`src/rtl/enc_pkg.sv`:
```
// Shared types and sizes for the sequential 16-to-4 encoder.
// Scan direction is chosen at build time by ENC_MSB_FIRST_EN (see prio_enc16).
package enc_pkg;

   localparam int ENC_WIDTH = 16;
   localparam int ENC_IDX_W = 4;

   typedef enum logic [0:0] {
      IDLE = 1'b0,
      SCAN = 1'b1
   } enc_state_t;

endpackage

```
`src/rtl/prio_enc16.sv`:
```
// Combinational priority encoder: pending vector -> index of the bit to emit next.
// Default picks the lowest set bit; with ENC_MSB_FIRST_EN defined it picks the highest.
module prio_enc16
   import enc_pkg::*;
#(
   parameter int WIDTH = ENC_WIDTH
) (
   input  logic [WIDTH-1:0]         i_vec,
   output logic [$clog2(WIDTH)-1:0] o_idx,
   output logic                     o_any
);

   localparam int IDX_W = $clog2(WIDTH);

   // NOTE: o_idx gets a default before the loop so no path leaves it unassigned (no latch).
   always_comb begin
      o_idx = '0;
`ifdef ENC_MSB_FIRST_EN
      // Ascending walk: the last hit, i.e. the highest set bit, wins.
      for (int i = 0; i < WIDTH; i++) begin
         if (i_vec[i]) o_idx = IDX_W'(i);
      end
`else
      // Descending walk: the last hit, i.e. the lowest set bit, wins.
      for (int i = WIDTH - 1; i >= 0; i--) begin
         if (i_vec[i]) o_idx = IDX_W'(i);
      end
`endif
   end

   assign o_any = |i_vec;

endmodule

```
`src/rtl/seq_encoder_16to4.sv`:
```
// Sequential encoder: accepts a multi-hot vector and streams the index of each set bit,
// one per handshake. ENC_MSB_FIRST_EN selects highest-first scanning instead of lowest-first.
module seq_encoder_16to4
   import enc_pkg::*;
#(
   parameter int WIDTH = ENC_WIDTH
) (
   input  logic                     clk,
   input  logic                     rst_n,
   input  logic                     en,
   input  logic [WIDTH-1:0]         req,
   input  logic                     req_valid,
   output logic                     req_ready,
   output logic [$clog2(WIDTH)-1:0] idx,
   output logic                     idx_valid,
   input  logic                     idx_ready,
   output logic                     idx_last,
   output logic                     none
);

   localparam int IDX_W = $clog2(WIDTH);

   enc_state_t       r_state;
   enc_state_t       w_state_nxt;
   logic [WIDTH-1:0] r_pend;
   logic [WIDTH-1:0] w_pend_nxt;
   logic             r_none;
   logic             w_none_nxt;
   logic             r_live;

   logic [IDX_W-1:0] w_idx;
   logic             w_any;
   logic             w_last;
   logic [WIDTH-1:0] w_pend_m1;
   logic [WIDTH-1:0] w_bit;
   logic             w_accept;
   logic             w_beat;

   prio_enc16 #(
      .WIDTH (WIDTH)
   ) u_prio (
      .i_vec (r_pend),
      .o_idx (w_idx),
      .o_any (w_any)
   );

   // Exactly one bit set: clearing the lowest set bit leaves nothing behind.
   assign w_pend_m1 = r_pend - {{(WIDTH-1){1'b0}}, 1'b1};
   assign w_last    = w_any && ((r_pend & w_pend_m1) == '0);
   assign w_bit     = {{(WIDTH-1){1'b0}}, 1'b1} << w_idx;

   // r_live keeps req_ready low while reset is held and for the release edge.
   assign req_ready = r_live && (r_state == IDLE) && en;
   assign idx_valid = (r_state == SCAN) && en;
   assign idx       = w_idx;
   assign idx_last  = w_last;
   assign none      = r_none;

   assign w_accept  = req_valid && req_ready;
   assign w_beat    = idx_valid && idx_ready;

   // With en=0 neither handshake can fire, so state and pend hold by construction.
   always_comb begin
      w_state_nxt = r_state;
      w_pend_nxt  = r_pend;
      w_none_nxt  = 1'b0;
      case (r_state)
         IDLE: begin
            if (w_accept) begin
               w_pend_nxt = req;
               if (req == '0) begin
                  w_none_nxt = 1'b1;
               end else begin
                  w_state_nxt = SCAN;
               end
            end
         end
         SCAN: begin
            if (w_beat) begin
               if (w_last) begin
                  w_state_nxt = IDLE;
                  w_pend_nxt  = '0;
               end else begin
                  w_pend_nxt = r_pend & ~w_bit;
               end
            end
         end
         default: begin
            w_state_nxt = IDLE;
            w_pend_nxt  = '0;
         end
      endcase
   end

   // NOTE: sequential state uses non-blocking assignments so every flop samples pre-edge values.
   always_ff @(posedge clk or negedge rst_n) begin
      if (!rst_n) begin
         r_state <= IDLE;
         r_pend  <= '0;
         r_none  <= 1'b0;
         r_live  <= 1'b0;
      end else begin
         r_state <= w_state_nxt;
         r_pend  <= w_pend_nxt;
         r_none  <= w_none_nxt;
         r_live  <= 1'b1;
      end
   end

endmodule

```
`config.mk`:
```
export PLATFORM = asap7
export DESIGN_NAME = seq_encoder_16to4
export DESIGN_NICKNAME = d
export VERILOG_FILES = /design/src/rtl/enc_pkg.sv /design/src/rtl/prio_enc16.sv /design/src/rtl/seq_encoder_16to4.sv
export SDC_FILE = /design/constraint.sdc
export NUM_CORES = 1
export LEC_CHECK = 0
export BUFFER_PORTS_ARGS = -buffer_cell BUFx2_ASAP7_75t_R
export CAP_MARGIN = 20
export CORE_ASPECT_RATIO = 1.25
export CORE_MARGIN = 1
export CORE_UTILIZATION = 58
export CORNER = BC
export CTS_BUF_LIST = BUFx16f_ASAP7_75t_R
export CTS_CLUSTER_SIZE = 30
export DETAILED_ROUTE_END_ITERATION = 10
export GPL_TIMING_DRIVEN = 0
export HOLD_SLACK_MARGIN = 2.0
export PLACE_DENSITY = 0.82
export SLEW_MARGIN = 20
export SYNTH_ARGS = -nofsm -noshare
export SYNTH_HDL_FRONTEND = slang
export SYNTH_HIERARCHICAL = 1
export SYNTH_MINIMUM_KEEP_SIZE = 0
export SYNTH_SLANG_ARGS = --single-unit
```
`constraint.sdc`:
```
# times in ps, capacitances in fF
create_clock -name clk -period 466 [get_ports clk]
set_clock_uncertainty 15 [all_clocks]
set_input_delay 0 -clock clk [delete_from_list [all_inputs] [get_ports clk]]
set_output_delay 0 -clock clk [all_outputs]
set_load 1 [all_outputs]
```
Word level (Yosys, flattened, before mapping):

Index checks and enable logic that the tools add are counted.

* add/sub/neg operators: 1
* equality and inequality tests: 2
* shifts and indexed selects: 1
* muxes and demuxes: 28
* bitwise logic cells: 4
* reductions and logical operators: 10

Operator list (count)
* two-way mux 4 bit: 16
* two-way mux 16 bit: 3
* AND 16 bit: 2
* logical NOT 16 bit: 2
* one-hot mux 16 bit (2 select lines): 1
* inverter 16 bit: 1
* OR reduction 16 bit: 1
* << shifter 1 x 4 -> 16 bit, first input constant: 1
* subtractor 16 x 1 -> 16 bit, second input constant: 1
* two-way mux 1 bit: 7
* logical AND 1 bit: 6
* != test 2 x 1 -> 1 bit, second input constant: 1
* != test 2 bit, second input constant: 1
* one-hot mux 1 bit (2 select lines): 1
* AND reduction 2 bit: 1
* inverter 1 bit: 1

* register bits: 19
* bits of input ports: 21

Depth between registers and ports, before layout:

Gate-level depths: netlist of run 1.

* depth in word-level cells: 22
* depth in mapped cells: 11
* depth with buffers taken out: 11

Cells and area by module:

The synthesis of run 1 kept the hierarchy.

By module, submodules not included
* seq_encoder_16to4: instances 1, cells each 220, area an instance 31.580 um2
* prio_enc16: instances 1, cells each 36, area an instance 3.076 um2

Least setup slack after synthesis of run 1:

Ideal clock, no wire load.

* path type: flip-flop to flip-flop
* start: register r_pend[11]
* end: register r_pend[4]
* setup time: 14.7 ps
* data arrival time: 235.4 ps
* required time: 436.3 ps
* path slack: 201.0 ps
* stages on the path, launching flop included: 12
* period minus slack after synthesis: 265.0 ps
* cell sequence: DFFASRHQNx1 -> BUFx2 -> INVx1 -> INVx1 -> OA211x2 -> OA21x2 -> OA211x2 -> OAI22x1 -> NOR2x1 -> AOI211x1 -> AO31x2 -> AO21x2

* word-level cells in the longest chain between the ends: 18

Ends and longest elaborated chain
* start, declared: line seq_encoder_16to4.sv:25 `logic [WIDTH-1:0] r_pend;`
* start signal, assigned: line seq_encoder_16to4.sv:104 `r_pend <= w_pend_nxt;`
* two-way mux 4 bit (12 in series): line prio_enc16.sv:26 `if (i_vec[i]) o_idx = IDX_W'(i);`
* via idx[0]: line seq_encoder_16to4.sv:14 `output logic [$clog2(WIDTH)-1:0] idx,`
* << shifter 1 x 4 -> 16 bit: line seq_encoder_16to4.sv:50 `assign w_bit = {{(WIDTH-1){1'b0}}, 1'b1} << w_idx;`
* inverter 16 bit: line seq_encoder_16to4.sv:84 `w_pend_nxt = r_pend & ~w_bit;`
* AND 16 bit: line seq_encoder_16to4.sv:84
* two-way mux 16 bit: line seq_encoder_16to4.sv:80 `if (w_last) begin`
* two-way mux 16 bit: line seq_encoder_16to4.sv:79 `if (w_beat) begin`
* one-hot mux 16 bit (2 select lines): line seq_encoder_16to4.sv:67 `case (r_state)`

The timed path passes the listed nets, and every way through them passes these cells. The select of a mux whose other input is x is not followed.
A chain may end at the register's enable or synchronous reset.

Worst setup path in the final report of run 1:

* start: register r_pend[2]
* end: output idx_last

* word-level cells in the longest chain between the ends: 4

Ends and longest elaborated chain
* subtractor 16 x 1 -> 16 bit: line seq_encoder_16to4.sv:48 `assign w_pend_m1 = r_pend - {{(WIDTH-1){1'b0}}, 1'b1};`
* AND 16 bit: line seq_encoder_16to4.sv:49 `assign w_last = w_any && ((r_pend & w_pend_m1) == '0);`
* logical NOT 16 bit: line seq_encoder_16to4.sv:49
* logical AND 1 bit *: line seq_encoder_16to4.sv:49
* end, declared: line seq_encoder_16to4.sv:17 `output logic idx_last,`

Mark *: on every way between the ends. The rest lies on a longest branch, timed or not.

==> flow_metrics.env, run 1 <==
export IMPL_hp_class="primary input to flip-flop"
export IMPL_layout_cells_non_filler=385
export IMPL_clk_latency_ps=29
export IMPL_vias_per_cell=7.06
export IMPL_drt_antenna_violating_nets=0
export IMPL_drt_iter0_drc=36
export IMPL_crit_type="flip-flop to primary output"
export IMPL_place_hpwl_um=561
export IMPL_finalSetupViolCount=0
export IMPL_first_pass_iters=4
export IMPL_clockRootBuffer="BUFx16f"
export IMPL_wire_per_inst_um=1.83
export IMPL_slew_viol_final=0
export IMPL_ys_seq_elements=19
export IMPL_hold_viol=0
export IMPL_async_flop_share_pct=100
export IMPL_ys_flop_type="DFFASRHQNx1"
export IMPL_die_h_um=10.6
export IMPL_crit_arrival_ps=272
export IMPL_syn_to_final_growth_pct=19.8
export IMPL_drive_gt1_share_pct=44.3
export IMPL_syn_avg_cell_area_um2=0.135
export IMPL_p_seq_share_pct=20.7
export IMPL_overflow=0
export IMPL_ys_seq_area_share_pct=20.8
export IMPL_post_place_cells=364
export IMPL_start_util_pct=60.4
export IMPL_synthesis_area_um2=34.7
export IMPL_vias=2719
export IMPL_gr_max_usage_layer="M3"
export IMPL_cp_start_kind="flip-flop"
export IMPL_yosysTopAreaCell="AO31x2"
export IMPL_ys_top_cells_by_count="36 x INVx1, 33 x AO31x2, 19 x DFFASRHQNx1, 17 x AND5x1, 17 x AOI211x1"
export IMPL_period_needed_ps=287
export IMPL_cp_data_required_time_ps=451
export IMPL_routed_wl_um=704
export IMPL_p_clk_share_pct=23.8
export IMPL_drcViolationCount=0
export IMPL_synth_most_common_cell="INVx1"
export IMPL_powerDensity_mw_per_mm2=8490
export IMPL_rows=31
export IMPL_power_switching_mw=0.143
export IMPL_setup_tns_final_ps=0
export IMPL_grt_max_degree=20
export IMPL_postCtsResizedCells=0
export IMPL_path_max_fanout=10
export IMPL_max_freq_ghz=3.49
export IMPL_netlist_instances=256
export IMPL_ir_drop_uv=3240
export IMPL_gr_usage_m4_pct=2.73
export IMPL_diodes=0
export IMPL_synth_top_area_share_pct=22.2
export IMPL_fp_dieArea_um2=94.8
export IMPL_place_gp_congestion=0.571
export IMPL_tightest_slew_ps=82.7
export IMPL_m3_usage_pct=22.6
export IMPL_fill_cells=292
export IMPL_power_leakage_nw=24.0
export IMPL_synth_warnings=33
export IMPL_clk_path_buf_depth=2
export IMPL_portBuffers=27
export IMPL_use_m2_pct=17.9
export IMPL_grt_pass1_wl_um=1160
export IMPL_core_area_um2=57.4
export IMPL_cts_tree="done"
export IMPL_status="completed"
export IMPL_htreeDepth=1
export IMPL_clk_pin_slew_ps=8
export IMPL_combPwrFrac_pct=55.5
export IMPL_finalCritPeriodShare_pct=61.5
export IMPL_timing_max_cap_violations=0
export IMPL_yosys_top_cells_area="AO31x2 22%, DFFASRHQNx1 21%, AOI211x1 8.6%"
export IMPL_grt_usage_pct=9.43
export IMPL_cell_internal_pwr_mw=0.209
export IMPL_cts_sinks=19
export IMPL_fin_nets=345
export IMPL_synth_cell_types=30
export IMPL_switching_share_pct=40.6
export IMPL_endpoint_kind="primary output"
export IMPL_slew_limit_headroom_pct=74.2
export IMPL_grt_pass1_vias=2549
export IMPL_cts_buffers=3
export IMPL_die_w_um=8.91
export IMPL_rsz0062_at_grt="false"
export IMPL_pin_count=29
metrics by stage:
| stage | setup WS (ps) | total power, mW | hold WS, ps | instance area, um2 | util [%] |
|---|---|---|---|---|---|
| 2_1_floorplan | 201 | 0.238 | -31.9 | 35.5 | - |
| 3_3_place_gp | 186 | 0.262 | -7.75 | 39.3 | 68.4 |
| 3_5_place_dp | 185 | 0.264 | -6.16 | 39.3 | 68.4 |
| 4_1_cts | 181 | 0.350 | 2.36 | 41.5 | 72.3 |
| 5_1_grt | 172 | 0.362 | 3.00 | 41.5 | 72.3 |
| 6_report | 179 | 0.353 | 2.70 | 41.5 | 72.3 |
final timing paths:
path                                 start          to  slack (ps)  cells after the start
min in group asynchronous            rst_n     r_state           9                      5
max in group asynchronous            rst_n      r_live         410                      5
worst max-delay path             r_pend[2]    idx_last         179                      8
worst max register to register  r_pend[11]   r_pend[8]         180                     11
worst min register to register  r_pend[13]  r_pend[13]          52                      2
worst min-delay path                req[4]   r_pend[4]           3                      5
cells in the final DEF, fill, tap and decap left out:
master | Yosys | routed
AND4x2 | 3 | 3
AO21x1 | 16 | 16
NOR2x1 | 8 | 8
AOI211x1 | 17 | 17
AND4x1 | 8 | 8
AO32x1 | 1 | 1
AND2x2 | 9 | 9
AO21x2 | 8 | 8
OR4x1 | 7 | 7
OAI22x1 | 3 | 3
AOI21x1 | 1 | 1
OR3x2 | 1 | 1
BUFx4f | 4 | 4
OA21x2 | 10 | 10
AO221x1 | 1 | 1
OR5x1 | 3 | 3
INVx1 | 36 | 37
BUFx16f | 0 | 3
AND5x1 | 17 | 17
AO31x2 | 33 | 33
AND3x1 | 10 | 10
DFFASRHQNx1 | 19 | 19
NAND2x1 | 3 | 3
BUFx2 | 15 | 59
OR4x2 | 1 | 1
OR3x1 | 6 | 6
OAI21x1 | 3 | 3
BUFx6f | 7 | 7
MAJx2 | 1 | 1
OA211x2 | 4 | 4
TIEHIx1 | 1 | 20
worst max-delay path, stage by stage, from the launching register on:
cell	delay (ps)
DFFASRHQNx1	57
AND4x1	30
BUFx6f	16
AND4x2	32
OAI21x1	33
BUFx6f	29
NAND2x1	9
OA211x2	20
BUFx2	13
metal layers:
metal	vias up	share of wire, %	wire length (um)
M7	-	0	0
M6	0	0	0
M5	0	1.4	10
M4	11	8.7	61
M3	134	57	401
M2	1482	33	231
M1	1092	-	-
kinds of logic after synthesis:
logic type / after synthesis / share of synthesized area [%]
AO/OA/AOI/OAI: 97 / 44.8
AND/OR/NAND/NOR: 76 / 21.9
buffers and inverters: 62 / 12.0
flip-flops: 19 / 20.8
other: 1 / 0.126
adder cells (fa/ha/maj): 1 / 0.379
power by group through the flow:
stage	registers, mW	logic (mW)	clock network [mW]
final	0.0730	0.196	0.0838
after floorplan	0.0730	0.165	0
after global routing	0.0733	0.203	0.0859
after global placement	0.0736	0.188	0
after CTS	0.0730	0.194	0.0834
after detailed placement	0.0738	0.190	0
flip-flops by register name, indices dropped and copies added, names as in the netlist:
name and cells:
none 1, r_state 1, r_pend 16, r_live 1
cell type report:
class	count	area [um2]	area share, %
Buffer	26	2.58	6.22
Clock buffer	3	0.962	2.32
Clock inverter	1	0.0437	0.105
Tap cell	62	1.81	4.36
Multi-Input combinational cell	174	23.3	56.0
Tie cell	20	0.875	2.11
Inverter	36	1.57	3.79
Timing Repair Buffer	44	3.21	7.73
Sequential cell	19	7.20	17.4
repair_timing:
item	CTS	global route
endpoints found under the setup margin	0	0
hold buffers	17	0
setup buffers	0	0
endpoints found under the hold margin	29	0
Note: power is estimated with default switching activity, not from simulation.
==> inputs of run 2 (changes only) <==
clock period = 277 ps   (was 466 ps; I/O delays follow)
==> run 2 against run 1 <==
  * Critical path depth increased by 3
  * First-iteration DRC count increased by 19%
  * Design area increased by 2.3%
  * Global-route usage increased by 0.19 points
  * Sequential cell count unchanged
  * Non-clock buffer count increased by 9
  * Combinational power increased by 75%
  * Count of clock-buffer cells in the layout unchanged
  * Wire length increased by 3.1%
  * Register-to-register slack got worse by 170 ps
  * Worst hold slack got worse by 0.18 ps
  * Critical path type is now flip-flop to flip-flop
  * Highest routed layer unchanged
==> flow_metrics.env, run 2 (same netlist as run 1, synthesis figures left out) <==
export IMPL_status="completed"
export IMPL_rows=31
export IMPL_min_path_cells=5
export IMPL_cts_tree="done"
export IMPL_mostFrequentLayoutCell="BUFx2"
export IMPL_htreeDepth=1
export IMPL_start_util_pct=60.4
export IMPL_clk_path_buf_depth=2
export IMPL_finalInstanceArea_um2=42.5
export IMPL_crit_path_start="r_pend[10]"
export IMPL_post_place_cells=364
export IMPL_grt_pass1_wl_um=1180
export IMPL_endpoint_kind="flip-flop"
export IMPL_hp_start="req[5]"
export IMPL_r2r_start="r_pend[10]"
export IMPL_regArea_um2=7.20
export IMPL_holdWs_ps=2.52
export IMPL_fp_dieArea_um2=94.8
export IMPL_reg2reg_to="r_pend[9]"
export IMPL_ff2ff_setup_slack_ps=5
export IMPL_ir_drop_uv=5500
export IMPL_hp_class="primary input to flip-flop"
export IMPL_hold_viol=0
export IMPL_grt_usage_pct=9.62
export IMPL_routed_wl_um=726
export IMPL_clk_latency_ps=29
export IMPL_drt_antenna_violating_nets=0
export IMPL_grt_pass1_vias=2561
export IMPL_grt_max_degree=20
export IMPL_slew_viol_final=0
export IMPL_timing_max_cap_violations=0
export IMPL_die_h_um=10.6
export IMPL_largest_reg_flops=16
export IMPL_tightest_slew_ps=82.1
export IMPL_drcViolationCount=0
export IMPL_vias=2829
export IMPL_min_to="r_pend[5]"
export IMPL_power_mw=0.605
export IMPL_period_needed_ps=272
export IMPL_drt_iter0_drc=43
export IMPL_cts_buffers=3
export IMPL_rsz0062_at_grt="false"
export IMPL_crit_buf_inv=3
export IMPL_finalCritPeriodShare_pct=98.2
export IMPL_place_gp_congestion=0.571
export IMPL_vias_per_cell=7.18
export IMPL_place_hpwl_um=561
export IMPL_drive_gt1_share_pct=46.7
export IMPL_cp_slowest_stage_delay_ps=38
export IMPL_layout_cells_non_filler=394
export IMPL_first_pass_iters=3
export IMPL_powerDensity_mw_per_mm2=14200
export IMPL_clk_pin_slew_ps=8
export IMPL_overflow=0
export IMPL_fin_nets=354
export IMPL_crit_arrival_ps=281
export IMPL_crit_type="flip-flop to flip-flop"
export IMPL_cp_top_family="compound AO/OA/AOI/OAI gates"
export IMPL_portBuffers=27
export IMPL_slew_limit_headroom_pct=74.3
export IMPL_r2r_cells=11
export IMPL_crit_slowest_cell="DFFASRHQNx1"
export IMPL_cts_sinks=19
export IMPL_cp_data_required_time_ps=286
export IMPL_multiInputGateArea_um2=23.3
export IMPL_largest_register="r_pend"
export IMPL_finalSetupViolCount=0
export IMPL_cp_cell_sequence="BUFx2 > INVx1 > NOR2x1 > AOI211x1 > OR3x1 > AO21x1 > INVx1 > AND2x2 > AOI211x1 > AO31x2 > AO21x2"
export IMPL_diodes=0
export IMPL_pin_count=29
export IMPL_clockRootBuffer="BUFx16f"
export IMPL_wire_per_inst_um=1.84
export IMPL_max_freq_ghz=3.68
export IMPL_syn_to_final_growth_pct=22.5
export IMPL_cp_start_kind="flip-flop"
export IMPL_setup_tns_final_ps=0
export IMPL_fill_cells=278
export IMPL_path_depth=11
export IMPL_power_leakage_nw=25.3
export IMPL_mostFrequentLayoutCells="58 x BUFx2, 35 x INVx1, 33 x AO31x2, 20 x TIEHIx1, 19 x DFFASRHQNx1"
export IMPL_place_area_um2=39.3
export IMPL_path_max_fanout=8
export IMPL_die_w_um=8.91
export IMPL_core_area_um2=57.4
[run 2: how the worst max path moves through the flow]
stage | endpoint | slack [ps]
2_1_floorplan | r_pend[4] | 12
3_3_place_gp | r_state | -3
3_5_place_dp | r_state | -4
4_1_cts | r_pend[4] | 2
5_1_grt | r_pend[9] | 2
6_report | r_pend[9] | 5
[run 2: routing by layer]
| layer | track usage [%] | wire length, um |
|---|---|---|
| M6 | 0 | 0 |
| M5 | 1.59 | 7 |
| M7 | 0 | 0 |
| M3 | 23.1 | 410 |
| M4 | 2.55 | 73 |
| M2 | 18.6 | 235 |
[run 2: stage by stage]
stage	util (%)	setup slack, ps
after floorplan	-	12.0
after global placement	68.4	-3.33
after detailed placement	68.4	-4.44
after CTS	73.1	2.38
after global routing	74.0	1.71
final	74.0	5.04
[run 2: power by group]
group / internal [mW] / leakage [nW] / switching, mW
logic: 0.149 / 21.9 / 0.194
registers: 0.113 / 2.42 / 0.00884
clock network: 0.0996 / 0.995 / 0.0409
total: 0.361 / 25.3 / 0.244
[run 2: final cells by class]
cell class / count / area share (%)
Buffer: 26 / 6.25
Clock buffer: 3 / 2.27
Clock inverter: 1 / 0.103
Inverter: 36 / 3.81
Multi-Input combinational cell: 174 / 54.9
Sequential cell: 19 / 17.0
Tap cell: 62 / 4.26
Tie cell: 20 / 2.06
Timing Repair Buffer: 53 / 9.41
[run 2: worst register-to-register path, stage by stage (launching register included)]
cell         delay, ps
DFFASRHQNx1         38
BUFx2               23
INVx1               19
NOR2x1              14
AOI211x1            16
OR3x1               23
AO21x1              23
INVx1               14
AND2x2              23
AOI211x1            22
AO31x2              19
AO21x2              17
[run 2: repair_timing]
item,in CTS,in global routing
resized for setup,1,5
setup buffers,5,4
pin swaps,2,3
hold endpoints to repair,29,0
hold buffers,17,0
endpoints found under the setup margin,16,16
gates cloned,0,0
